### config.mk
export PLATFORM = ihp-sg13g2
export DESIGN_NAME = pc_predict_select
export DESIGN_NICKNAME = d
export VERILOG_FILES = /design/src/rtl/y86_pkg.sv /design/src/rtl/pcs_ras.sv /design/src/rtl/pc_predict_select.sv
export SDC_FILE = /design/constraint.sdc
export NUM_CORES = 1
export LEC_CHECK = 0
export ABC_AREA = 1
export BUFFER_PORTS_ARGS = -buffer_cell sg13g2_buf_4
export CAP_MARGIN = 40
export CORE_ASPECT_RATIO = 0.5
export CORE_MARGIN = 25
export CORE_UTILIZATION = 43
export CTS_CLUSTER_SIZE = 7
export DETAILED_ROUTE_END_ITERATION = 12
export PLACE_DENSITY = 0.81
export SETUP_SLACK_MARGIN = 0.5
export SLEW_MARGIN = 0
export SYNTH_ARGS = -nofsm -noshare
export SYNTH_HDL_FRONTEND = slang
export SYNTH_SLANG_ARGS = --single-unit
export TNS_END_PERCENT = 100
### constraint.sdc
create_clock -name clk -period 1.05 [get_ports clk]
set_input_delay 0.105 -clock clk [delete_from_list [all_inputs] [get_ports clk]]
set_output_delay 0.105 -clock clk [all_outputs]
set_load 0.05 [all_outputs]
### src/rtl/y86_pkg.sv
// Shared Y86-64 definitions: instruction codes and the fetch-PC sequencer state.
package y86_pkg;

   localparam logic [3:0] HALT   = 4'h0;
   localparam logic [3:0] NOP    = 4'h1;
   localparam logic [3:0] RRMOVQ = 4'h2;
   localparam logic [3:0] IRMOVQ = 4'h3;
   localparam logic [3:0] RMMOVQ = 4'h4;
   localparam logic [3:0] MRMOVQ = 4'h5;
   localparam logic [3:0] OPQ    = 4'h6;
   localparam logic [3:0] JXX    = 4'h7;
   localparam logic [3:0] CALL   = 4'h8;
   localparam logic [3:0] RET    = 4'h9;
   localparam logic [3:0] PUSHQ  = 4'hA;
   localparam logic [3:0] POPQ   = 4'hB;

   typedef enum logic [1:0] {
      IDLE     = 2'd0,
      RET_WAIT = 2'd1,
      HALTED   = 2'd2
   } pcs_state_t;

endpackage

### src/rtl/pcs_ras.sv
// Circular return-address stack; when full, a push overwrites the oldest entry.
module pcs_ras #(
   parameter int unsigned ADDR_W    = 64,
   parameter int unsigned RAS_DEPTH = 8
) (
   input  logic              clk,
   input  logic              rst_n,
   input  logic              push,
   input  logic              pop,
   input  logic [ADDR_W-1:0] din,
   output logic [ADDR_W-1:0] top,
   output logic              empty,
   output logic              full
);

   localparam int unsigned PTR_W = $clog2(RAS_DEPTH);
   localparam int unsigned CNT_W = PTR_W + 1;
   localparam logic [PTR_W-1:0] PTR_ONE = PTR_W'(1);
   localparam logic [CNT_W-1:0] CNT_ONE = CNT_W'(1);
   localparam logic [CNT_W-1:0] CNT_MAX = CNT_W'(RAS_DEPTH);

   logic [ADDR_W-1:0] mem [RAS_DEPTH];
   logic [PTR_W-1:0]  ptr;
   logic [PTR_W-1:0]  top_idx;
   logic [CNT_W-1:0]  cnt;

   // ptr names the next free slot; it wraps naturally since RAS_DEPTH is a power of 2
   assign top_idx = ptr - PTR_ONE;
   assign top     = mem[top_idx];
   assign empty   = (cnt == '0);
   assign full    = (cnt == CNT_MAX);

   always_ff @(posedge clk or negedge rst_n) begin
      if (!rst_n) begin
         ptr <= '0;
         cnt <= '0;
      end else if (push) begin
         ptr <= ptr + PTR_ONE;
         if (!full) cnt <= cnt + CNT_ONE;
      end else if (pop && !empty) begin
         ptr <= top_idx;
         cnt <= cnt - CNT_ONE;
      end
   end

   always_ff @(posedge clk) begin
      if (push) mem[ptr] <= din;
   end

endmodule

### src/rtl/pc_predict_select.sv
// Fetch-PC selection and ret/halt sequencing for the Y86-64 pipeline.
// Optional return-address stack enabled by defining PCS_RAS_EN.
module pc_predict_select
   import y86_pkg::*;
#(
   parameter int unsigned          ADDR_W    = 64,
   parameter logic [ADDR_W-1:0]    RESET_PC  = '0,
   parameter int unsigned          RAS_DEPTH = 8
) (
   input  logic              clk,
   input  logic              rst_n,
   input  logic              f_stall,
   input  logic [3:0]        f_icode,
   input  logic [ADDR_W-1:0] f_valC,
   input  logic [ADDR_W-1:0] f_valP,
   input  logic [3:0]        m_icode,
   input  logic              m_cnd,
   input  logic [ADDR_W-1:0] m_valA,
   input  logic [3:0]        w_icode,
   input  logic [ADDR_W-1:0] w_valM,
   input  logic [ADDR_W-1:0] w_pred_ret,
   output logic [ADDR_W-1:0] f_pc,
   output logic [ADDR_W-1:0] pred_pc,
   output logic              redirect,
   output logic              ret_pending,
   output logic              halted
);

   pcs_state_t        state;
   logic              w_redir;
   logic              m_redir;
   logic              active;
   logic              ras_hit;
   logic [ADDR_W-1:0] ras_top;

`ifdef PCS_RAS_EN
   logic ras_push;
   logic ras_pop;
   logic ras_empty;
   logic unused_ras_full;

   // A correctly predicted return needs no redirect
   assign w_redir  = (w_icode == RET) && (w_valM != w_pred_ret);
   assign ras_hit  = !ras_empty;
   assign ras_push = active && (f_icode == CALL);
   assign ras_pop  = active && (f_icode == RET) && ras_hit;

   pcs_ras #(
      .ADDR_W    (ADDR_W),
      .RAS_DEPTH (RAS_DEPTH)
   ) u_ras (
      .clk   (clk),
      .rst_n (rst_n),
      .push  (ras_push),
      .pop   (ras_pop),
      .din   (f_valP),
      .top   (ras_top),
      .empty (ras_empty),
      .full  (unused_ras_full)
   );
`else
   localparam int unsigned unused_ras_depth = RAS_DEPTH;
   logic unused_pred_ret;

   assign w_redir         = (w_icode == RET);
   assign ras_hit         = 1'b0;
   assign ras_top         = '0;
   assign unused_pred_ret = ^w_pred_ret;
`endif

   assign m_redir  = (m_icode == JXX) && !m_cnd;
   assign redirect = w_redir || m_redir;

   always_comb begin
      f_pc = pred_pc;
      if (w_redir)      f_pc = w_valM;
      else if (m_redir) f_pc = m_valA;
   end

   // A redirect overrides both the stall and any wait state
   assign active = redirect || (!f_stall && (state == IDLE));

   always_ff @(posedge clk or negedge rst_n) begin
      if (!rst_n) begin
         state   <= IDLE;
         pred_pc <= RESET_PC;
      end else if (active) begin
         case (f_icode)
            RET: begin
               if (ras_hit) begin
                  pred_pc <= ras_top;
                  state   <= IDLE;
               end else begin
                  state   <= RET_WAIT;
               end
            end
            HALT: state <= HALTED;
            JXX, CALL: begin
               pred_pc <= f_valC;
               state   <= IDLE;
            end
            default: begin
               pred_pc <= f_valP;
               state   <= IDLE;
            end
         endcase
      end
   end

   assign ret_pending = (state == RET_WAIT);
   assign halted      = (state == HALTED);

endmodule

==> reports/metrics.csv, run 1 <==
metric,value,unit
firstError,[ERROR DPL-0033] detailed placement checks failed during check placement.,
worst-ep-kind,top-level output,
post-place-cells,1299,
syn_avg_cell_area,11.54,um2
portBuffers,402,
initial_core_util,44.09,%
ys_warn_count,1,
gp_congestion,0.5948,
syn_area,0.009373,mm2
status,aborted with a tool error,
worst_endpoint,f_pc[0],
ys_types,18,
cts_max_level,4,
syn_inst,812,
die_h,154.4,um
lastStage,global routing (5_1_grt),
cts_buffer_depth,2,
ys_seq_area_share,34.50,%
ios,467,
cts_made_buffers,17,
grt_max_degree,17,
ys_ff_latch,66,
die_w,258.8,um
cts.sink_count,66,
hpwl,35770,um
antenna_found_initial,0,
syn_nets,1148,
rows,27,
cts_root_buf,buf_8,
==> what timing repair did <==
action	in CTS
setup endpoints to repair	197
hold buffers	0
gates resized for setup	324
setup buffers	15
pin swaps	69
==> cell families after synthesis <==
logic type / synth area share [%]
AO/OA/AOI/OAI: 13.80
flip-flops: 34.50
buffers and inverters: 13.11
AND/OR/NAND/NOR: 38.59
==> cells in the mapped netlist <==
master,count,area [um2]
a21oi_1,64,580.6
buf_1,14,101.6
inv_2,1,7.258
a22oi_1,64,694.3
nor2_2,1,10.89
buf_4,13,188.7
inv_1,72,391.9
dfrbpq_1,66,3233
nand2_2,1,10.89
o21ai_1,2,18.14
nor2_1,10,72.58
nand3_1,66,598.8
buf_2,23,208.7
nand2b_1,2,18.14
nand2_1,394,2859
nor3_1,2,18.14
buf_8,14,330.2
nor2b_1,3,27.22
==> per-stage QoR <==
stage | hold WS (ps) | area (um2) | utilization (%) | setup WS (ps)
after floorplan | 202.0 | 9999 | - | 63.46
after global placement | 289.4 | 16380 | 77.04 | -104.0
after detailed placement | 296.0 | 16390 | 77.08 | -318.9
after CTS | 17.13 | 19690 | 92.59 | -59.54
==> inputs of run 2 (changes only) <==
--- a/config.mk
+++ b/config.mk
@@ -8,13 +8,10 @@
 export ABC_AREA = 1
 export BUFFER_PORTS_ARGS = -buffer_cell sg13g2_buf_4
 export CAP_MARGIN = 40
-export CORE_ASPECT_RATIO = 0.5
 export CORE_MARGIN = 25
-export CORE_UTILIZATION = 43
-export CTS_CLUSTER_SIZE = 7
+export CORE_UTILIZATION = 28
 export DETAILED_ROUTE_END_ITERATION = 12
-export PLACE_DENSITY = 0.81
-export SETUP_SLACK_MARGIN = 0.5
+export PLACE_DENSITY_LB_ADDON = 0.15
 export SLEW_MARGIN = 0
 export SYNTH_ARGS = -nofsm -noshare
 export SYNTH_HDL_FRONTEND = slang
==> reports/metrics.csv, run 2 <==
metric,value,unit
status,"finished, violations left",
failed_checks,"fanout limit, setup timing",
overflow,0,
path_max_fanout,8,
layout_commonest_cell,nand2_1,
die_h,233.0,um
cts_root_buf,buf_8,
postRouteAntennaNets,0,
die-area,0.05427,mm2
syn_inst,812,
cts_made_buffers,17,
hold_class,in2reg,
fin_nets,1661,
drv_fanout,1,
tightest_slew,235.5,ps
nFillCells,1870,
synthFlopType,dfrbpq_1,
yosys.area.top_type,dfrbpq_1,
mostFrequentLayoutCells,"392 x nand2_1, 378 x buf_4, 91 x buf_8",
area_growth,98.84,%
final_core_util,56.32,%
relSlewSlack,90.61,%
drive_above_1_share,42.03,%
dp_slack,-383.4,ps
wl,40030,um
grt_max_degree,17,
finalHoldViolCount,0,
instances_no_fill,1337,
cts_buffer_depth,2,
endpoint_kind,output port,
power_density,686.1,mW/mm2
grt_usage,9.542,%
syn_avg_cell_area,11.54,um2
leakage,1118,nW
regMostFlops,pred_pc,
critPathRequiredTime,940,ps
yosysTopAreaCellShare,34.50,%
cts_max_level,4,
worst_slack,-33.06,ps
wl_per_cell,29.94,um
synth_common_cells,"394 x nand2_1, 72 x inv_1, 66 x dfrbpq_1, 66 x nand3_1",
rsz0062_at_grt,yes,
dr.pass1.iters,4,
cts.sink_count,66,
cts_tree,done,
nWellTaps,0,
drc,0,
ys_seq_area_share,34.50,%
syn_nets,1148,
ir_worst_vdd,17.58,mV
syn_area,0.009373,mm2
diodes,0,
via_count,6896,
rows,48,
finalSetupViolCount,21,
core-area,0.03309,mm2
clock_skew,4.252,ps
largest_reg_flops,64,
die_w,233.0,um
yosysMostFrequentCell,nand2_1,
fmax,923.3,MHz
post-place-cells,1298,
ys_warn_count,1,
antenna_found_initial,0,
period_needed,1083,ps
clkLatencyLatePin,300,ps
ys_types,18,
reg_top3,"pred_pc: 64 flops, state: 2 flops",
clk_pin_slew,30,ps
maxCapViolations,0,
first_global_vias,7368,
gp_congestion,0.6218,
arrival,980,ps
vias_per_cell,5.158,
finalCritPeriodShare,103.1,%
hpwl,33840,um
portBuffers,402,
worst-setup-path-type,in2out,
initial_core_util,28.32,%
drt_iter0_drc,361,
ys_ff_latch,66,
ios,467,
grt_pass1_wl,56780,um
synthTopCellsByArea,"dfrbpq_1 35%, nand2_1 31%, a22oi_1 7.4%, nand3_1 6.4%, a21oi_1 6.2%",
critPathLaunchType,input port,
drv_slew,0,
## run 2: layer usage
layer   track usage (%)  routed length (um)  vias up
Metal5                0                  41        -
Metal4                0                 603        6
Metal3            15.84               18210      101
Metal2            23.06               21170     3097
Metal1                -                   -     3692
## run 2: final timing paths
kind	endpoint	startpoint	cells past startpoint	slack (ps)
max	f_pc[60]	w_icode[1]	11	-30
min	pred_pc[56]	f_valC[56]	5	50
max reg2reg	pred_pc[22]	state[1]	7	70
min reg2reg	pred_pc[45]	pred_pc[45]	2	310
max in group asynchronous	pred_pc[35]	rst_n	4	300
min in group asynchronous	pred_pc[22]	rst_n	2	390
## run 2: what timing repair did
action,CTS,global route
hold buffers,1,0
gates resized for setup,81,71
endpoints found under the hold margin,3,0
pin swaps,20,38
setup buffers,7,0
endpoints found under the setup margin,78,72
## run 2: logic make-up (layout without fill, tap and decap cells)
group / Yosys count / count (layout) / share of synthesized area [%]
buffers and inverters: 137 / 662 / 13.11
AND/OR/NAND/NOR: 479 / 479 / 38.59
AO/OA/AOI/OAI: 130 / 130 / 13.80
flip-flops: 66 / 66 / 34.50
## run 2: layout make-up
cell class | count | area, um2 | share of cell area (%)
Timing Repair Buffer | 558 | 9061 | 48.62
Inverter | 73 | 419.1 | 2.249
Multi-Input combinational cell | 609 | 5098 | 27.36
Clock buffer | 17 | 749.3 | 4.021
Sequential cell | 66 | 3233 | 17.35
Clock inverter | 14 | 76.20 | 0.4089
## run 2: worst max-delay path, stage by stage
cell and delay (ps):
buf_16 60, nor2_2 60, inv_2 30, nor2_2 80, buf_8 100, buf_8 90
buf_16 80, buf_8 70, a21oi_1 30, a22oi_1 130, buf_8 130
## run 2: where the power goes
part / internal (mW) / switching, mW
Combinational: 2.37 / 2.83
Sequential: 4.00 / 0.284
Clock: 2.32 / 0.984
Total: 8.69 / 4.10
## run 2: metrics by stage
stage	area (um2)	setup TNS, ps	power, mW	hold WS [ps]
final	18640	-311.6	12.79	52.69
after CTS	18020	-293.4	12.65	28.73
after floorplan	9400	0	6.772	202.0
after global routing	18640	-3782	13.30	28.81
after detailed placement	16380	-15110	9.066	298.3
after global placement	16370	-6561	9.060	295.6
Note: power is estimated with default switching activity, not from simulation.
==> inputs of run 3 (changes only) <==
--- a/config.mk
+++ b/config.mk
@@ -5,7 +5,6 @@
 export SDC_FILE = /design/constraint.sdc
 export NUM_CORES = 1
 export LEC_CHECK = 0
-export ABC_AREA = 1
 export BUFFER_PORTS_ARGS = -buffer_cell sg13g2_buf_4
 export CAP_MARGIN = 40
 export CORE_MARGIN = 25
==> reports/metrics.csv, run 3 <==
metric,value,unit
r2r_cells,7,
layout_commonest_cell,buf_4,
multi_input_area,0.009239,mm2
syn_inst,906,
final_core_util,47.53,%
die_w,274.3,um
tns,-8536,ps
dr.pass1.iters,5,
post-place-cells,1436,
fmax,819.2,MHz
ys_warn_count,1,
relSlewSlack,89.74,%
ys_seq_area_share,22.95,%
cts_root_buf,buf_8,
hold_class,in2async,
die_h,274.3,um
failed_checks,"fanout limit, setup timing",
gp_congestion,0.5928,
initial_core_util,28.74,%
path_max_fanout,8,
yosysMostFrequentCell,mux2_1,
cts_buffer_depth,2,
hpwl,44280,um
fin_nets,1805,
nWellTaps,0,
critPathRequiredTime,940,ps
drc,0,
period_needed,1221,ps
cts_max_level,4,
syn_nets,1242,
r2r-start,state[0],
wl_metal3,24600,um
postRouteAntennaNets,0,
rows,58,
finalSetupViolCount,64,
regMostFlops,pred_pc,
worst_slack,-170.7,ps
grt_max_degree,17,
finalCritPeriodShare,116.3,%
drv_slew,0,
antenna_found_initial,0,
grt_pass1_wl,75940,um
portBuffers,402,
finalPower,18.13,mW
synthTopCellsByArea,"mux2_1 24%, dfrbpq_1 23%, a221oi_1 13%, nor2b_1 8.4%, and2_1 8.3%",
mostFrequentLayoutCells,"407 x buf_4, 188 x mux2_1, 128 x nor2b_1, 128 x a221oi_1, 128 x and2_1",
placed_area,0.02174,mm2
syn_area,0.01409,mm2
regArea,0.003233,mm2
largest_reg_flops,64,
wl_per_cell,35.33,um
synth_common_cells,"188 x mux2_1, 130 x nor2b_1, 129 x and2_1",
tightest_slew,257.3,ps
worst-setup-path-type,in2out,
diodes,0,
ios,467,
die-area,0.07527,mm2
ir_worst_vdd,15.29,mV
status,"finished, violations left",
cts.sink_count,66,
r2r-end,pred_pc[58],
syn_avg_cell_area,15.55,um2
leakage,1862,nW
wl,52320,um
area_growth,65.40,%
vias_per_cell,6.057,
rsz0062_at_grt,yes,
synthFlopType,dfrbpq_1,
drive_above_1_share,40.45,%
cts_made_buffers,17,
reg_top3,"pred_pc: 64 flops, state: 2 flops",
clkLatencyLatePin,300,ps
instances_no_fill,1481,
maxCapViolations,0,
yosys.area.top_type,mux2_1,
ys_ff_latch,66,
yosysTopAreaCellShare,24.21,%
wl_metal2,26520,um
clk_pin_slew,30,ps
finalInstanceArea,0.02331,mm2
first_global_vias,9548,
drt_iter0_drc,497,
grt_usage,8.978,%
clock_skew,7.369,ps
crit_start,m_icode[1],
ys_types,24,
dr_wl_metal4,1188,um
overflow,0,
arrival,1120,ps
cts_tree,done,
ctsHoldBuffers,0,
r2r_slack,60,ps
nFillCells,2868,
via_count,8970,
drv_fanout,1,
power_density,777.9,mW/mm2
core-area,0.04904,mm2
finalHoldViolCount,0,
critPathLaunchType,input port,
endpoint_kind,output port,
run 3: cell count changes after synthesis, sizes merged, moves of 63 or more:
cell    before  now
nor2b        3  134
nand3       66    3
nand2      395    4
mux2         0  192
and2         0  129
inv         73    2
o21ai        2   66
a221oi       0  128
run 3: cell families (layout without fill, tap and decap cells):
logic type / count (synthesis) / after routing / synth area share, %
compound gates: 262 / 262 / 22.76
buf+inv: 110 / 685 / 11.67
flops: 66 / 66 / 22.95
mux: 192 / 192 / 24.78
simple gates: 276 / 276 / 17.85
run 3: per-layer routing:
metal | track usage (%) | up-vias | part of all wire [%]
Metal1 | - | 4634 | -
Metal2 | 21.02 | 4147 | 51
Metal3 | 15.33 | 187 | 47
Metal4 | 0.08987 | 2 | 2.3
Metal5 | 0 | - | 0.015
run 3: worst max-delay path, stage by stage:
cell,delay [ps]
buf_8,50
nor2b_2,90
and3_2,240
buf_4,150
buf_8,90
mux2_1,160
mux2_1,120
buf_4,110
run 3: final cells by class:
type                       count  share of cell area (%)
clock buffer                  17                   3.215
clock inverter                14                  0.3269
inverter                       2                 0.06227
multi-input combinational    730                   39.64
sequential                    66                   13.87
timing repair buffer         652                   42.89
run 3: where the power goes:
part           internal, mW  switching, mW
clock                  2.32           1.06
sequential             4.53          0.525
combinational          4.72           4.97
total                  11.6           6.56
run 3: per-stage QoR:
step                      hold WS, ps  worst slack [ps]
after floorplan                 202.0             23.82
after global placement          325.4            -215.6
after detailed placement        326.8            -214.1
after CTS                       25.61            -205.2
after global routing            26.00            -242.4
final                           46.27            -170.7
run 3: how the worst max path moves through the flow:
stage | end | slack [ps] | cells past startpoint
after global routing | f_pc[16] | -240 | 8
after floorplan | f_pc[10] | 20 | 6
after detailed placement | f_pc[22] | -210 | 8
after CTS | f_pc[44] | -210 | 8
final | f_pc[44] | -170 | 8
after global placement | f_pc[10] | -220 | 8
run 3: repair_timing:
action,CTS,global route
resized for setup,19,38
gates cloned,0,0
setup endpoints to repair,123,131
setup buffers,14,8
pin swaps,3,3
==> inputs of run 4 (changes only) <==
--- a/config.mk
+++ b/config.mk
@@ -5,10 +5,11 @@
 export SDC_FILE = /design/constraint.sdc
 export NUM_CORES = 1
 export LEC_CHECK = 0
+export ABC_AREA = 1
 export BUFFER_PORTS_ARGS = -buffer_cell sg13g2_buf_4
 export CAP_MARGIN = 40
 export CORE_MARGIN = 25
-export CORE_UTILIZATION = 28
+export CORE_UTILIZATION = 32
 export DETAILED_ROUTE_END_ITERATION = 12
 export PLACE_DENSITY_LB_ADDON = 0.15
 export SLEW_MARGIN = 0
==> reports/metrics.csv, run 4 (synthesis results as in run 2) <==
metric,value,unit
die_w,221.1,um
finalPower,12.80,mW
cts_made_buffers,17,
diodes,0,
cts_buffer_depth,2,
overflow,0,
cts_max_level,4,
via_count,6990,
cpPeakStageDelay,170,ps
status,"finished, violations left",
dr.pass1.iters,4,
mostFrequentLayoutCells,"392 x nand2_1, 373 x buf_4, 90 x buf_8",
rsz0062_at_grt,yes,
critPathLaunchType,input port,
r2r_cells,8,
path_max_fanout,7,
drc,0,
tightest_slew,175.1,ps
initial_core_util,33.07,%
finalSetupViolCount,47,
multi_input_area,0.005153,mm2
final_core_util,65.23,%
period_needed,1128,ps
grt_max_degree,17,
drt_iter0_drc,355,
finalInstanceArea,0.01849,mm2
arrival,1020,ps
reg_top3,"pred_pc: 64 flops, state: 2 flops",
wl,39960,um
r2r-start,state[1],
drive_above_1_share,43.52,%
nFillCells,1497,
leakage,824.8,nW
gp_congestion,0.6186,
min_path_cells,5,
largest_reg_flops,64,
vias_per_cell,5.209,
grt_pass1_wl,55270,um
clock_skew,3.532,ps
failed_checks,"fanout limit, setup timing",
maxCapViolations,0,
grt_usage,10.44,%
hold_class,in2reg,
path_cells,buf_4 -> nor2_2 -> nor2b_2 -> buf_8 -> buf_16 -> buf_16 -> a21oi_2 -> a22oi_1 -> buf_8,
cts.sink_count,66,
cts_tree,done,
power_density,692.3,mW/mm2
finalHoldViolCount,0,
slowest_stage,nor2b_2,
endpoint_kind,output port,
crit_start,m_icode[3],
tns,-2029,ps
ir_worst_vdd,13.57,mV
r2r-end,pred_pc[7],
placed_area,0.01623,mm2
ios,467,
fmax,886.7,MHz
area_growth,97.23,%
regArea,0.003237,mm2
drv_fanout,1,
die-area,0.04891,mm2
clkLatencyLatePin,300,ps
portBuffers,402,
wl_per_cell,29.78,um
clk_pin_slew,30,ps
finalCritPeriodShare,107.4,%
layout_commonest_cell,nand2_1,
r2r_slack,100,ps
critPathRequiredTime,940,ps
cts_root_buf,buf_8,
fin_nets,1666,
die_h,221.1,um
hpwl,33570,um
drv_slew,0,
relSlewSlack,93.02,%
critPathCapture,f_pc[0],
worst-setup-path-type,in2out,
core-area,0.02834,mm2
rows,44,
antenna_found_initial,0,
nWellTaps,0,
postRouteAntennaNets,0,
worst_slack,-77.76,ps
first_global_vias,7192,
regMostFlops,pred_pc,
## run 4: worst min-delay path by stage
| stage | startpoint | end | slack (ps) |
|---|---|---|---|
| after floorplan | rst_n | pred_pc[0] | 200 |
| after detailed placement | pred_pc[33] | pred_pc[33] | 300 |
| after global routing | f_valC[60] | pred_pc[60] | 20 |
| after CTS | f_valC[17] | pred_pc[17] | 20 |
| after global placement | pred_pc[33] | pred_pc[33] | 290 |
| final | f_valC[3] | pred_pc[3] | 50 |
## run 4: stage by stage
stage,std cells,hold slack [ps],worst slack [ps]
floorplan,812,202.0,0.2540
global placement,1296,294.4,-137.3
detailed placement,1300,297.0,-437.6
CTS,1339,24.87,-50.97
global route,1342,17.39,-149.9
finish,1342,46.73,-77.76
## run 4: layer usage
layer / routed length (um) / GRT usage, %
Metal5: 0 / 0
Metal4: 1068 / 0.1358
Metal3: 17960 / 17.20
Metal2: 20930 / 25.29
## run 4: worst max-delay path: cells and delay by family
kind            cells  cell delay (ps)
simple gates        2              250
buf+inv             5              480
compound gates      2              180
## run 4: area by class of cell
cell class              instances  area share [%]
repair buffers                563           47.91
multi-input cells             609           27.87
flip-flops and latches         66           17.51
clock buffers                  17           4.053
inverters                      73           2.238
clock inverters                14          0.4122
## run 4: what timing repair did
item / CTS / global route
hold endpoints to repair: 1 / 0
endpoints found under the setup margin: 77 / 122
pin swaps: 19 / 51
resized for setup: 77 / 87
setup buffers: 10 / 3
hold buffers: 1 / 0
## run 4: power by group
group / switching, mW / internal, mW
Sequential: 0.284 / 4.01
Combinational: 2.84 / 2.38
Clock: 0.962 / 2.32
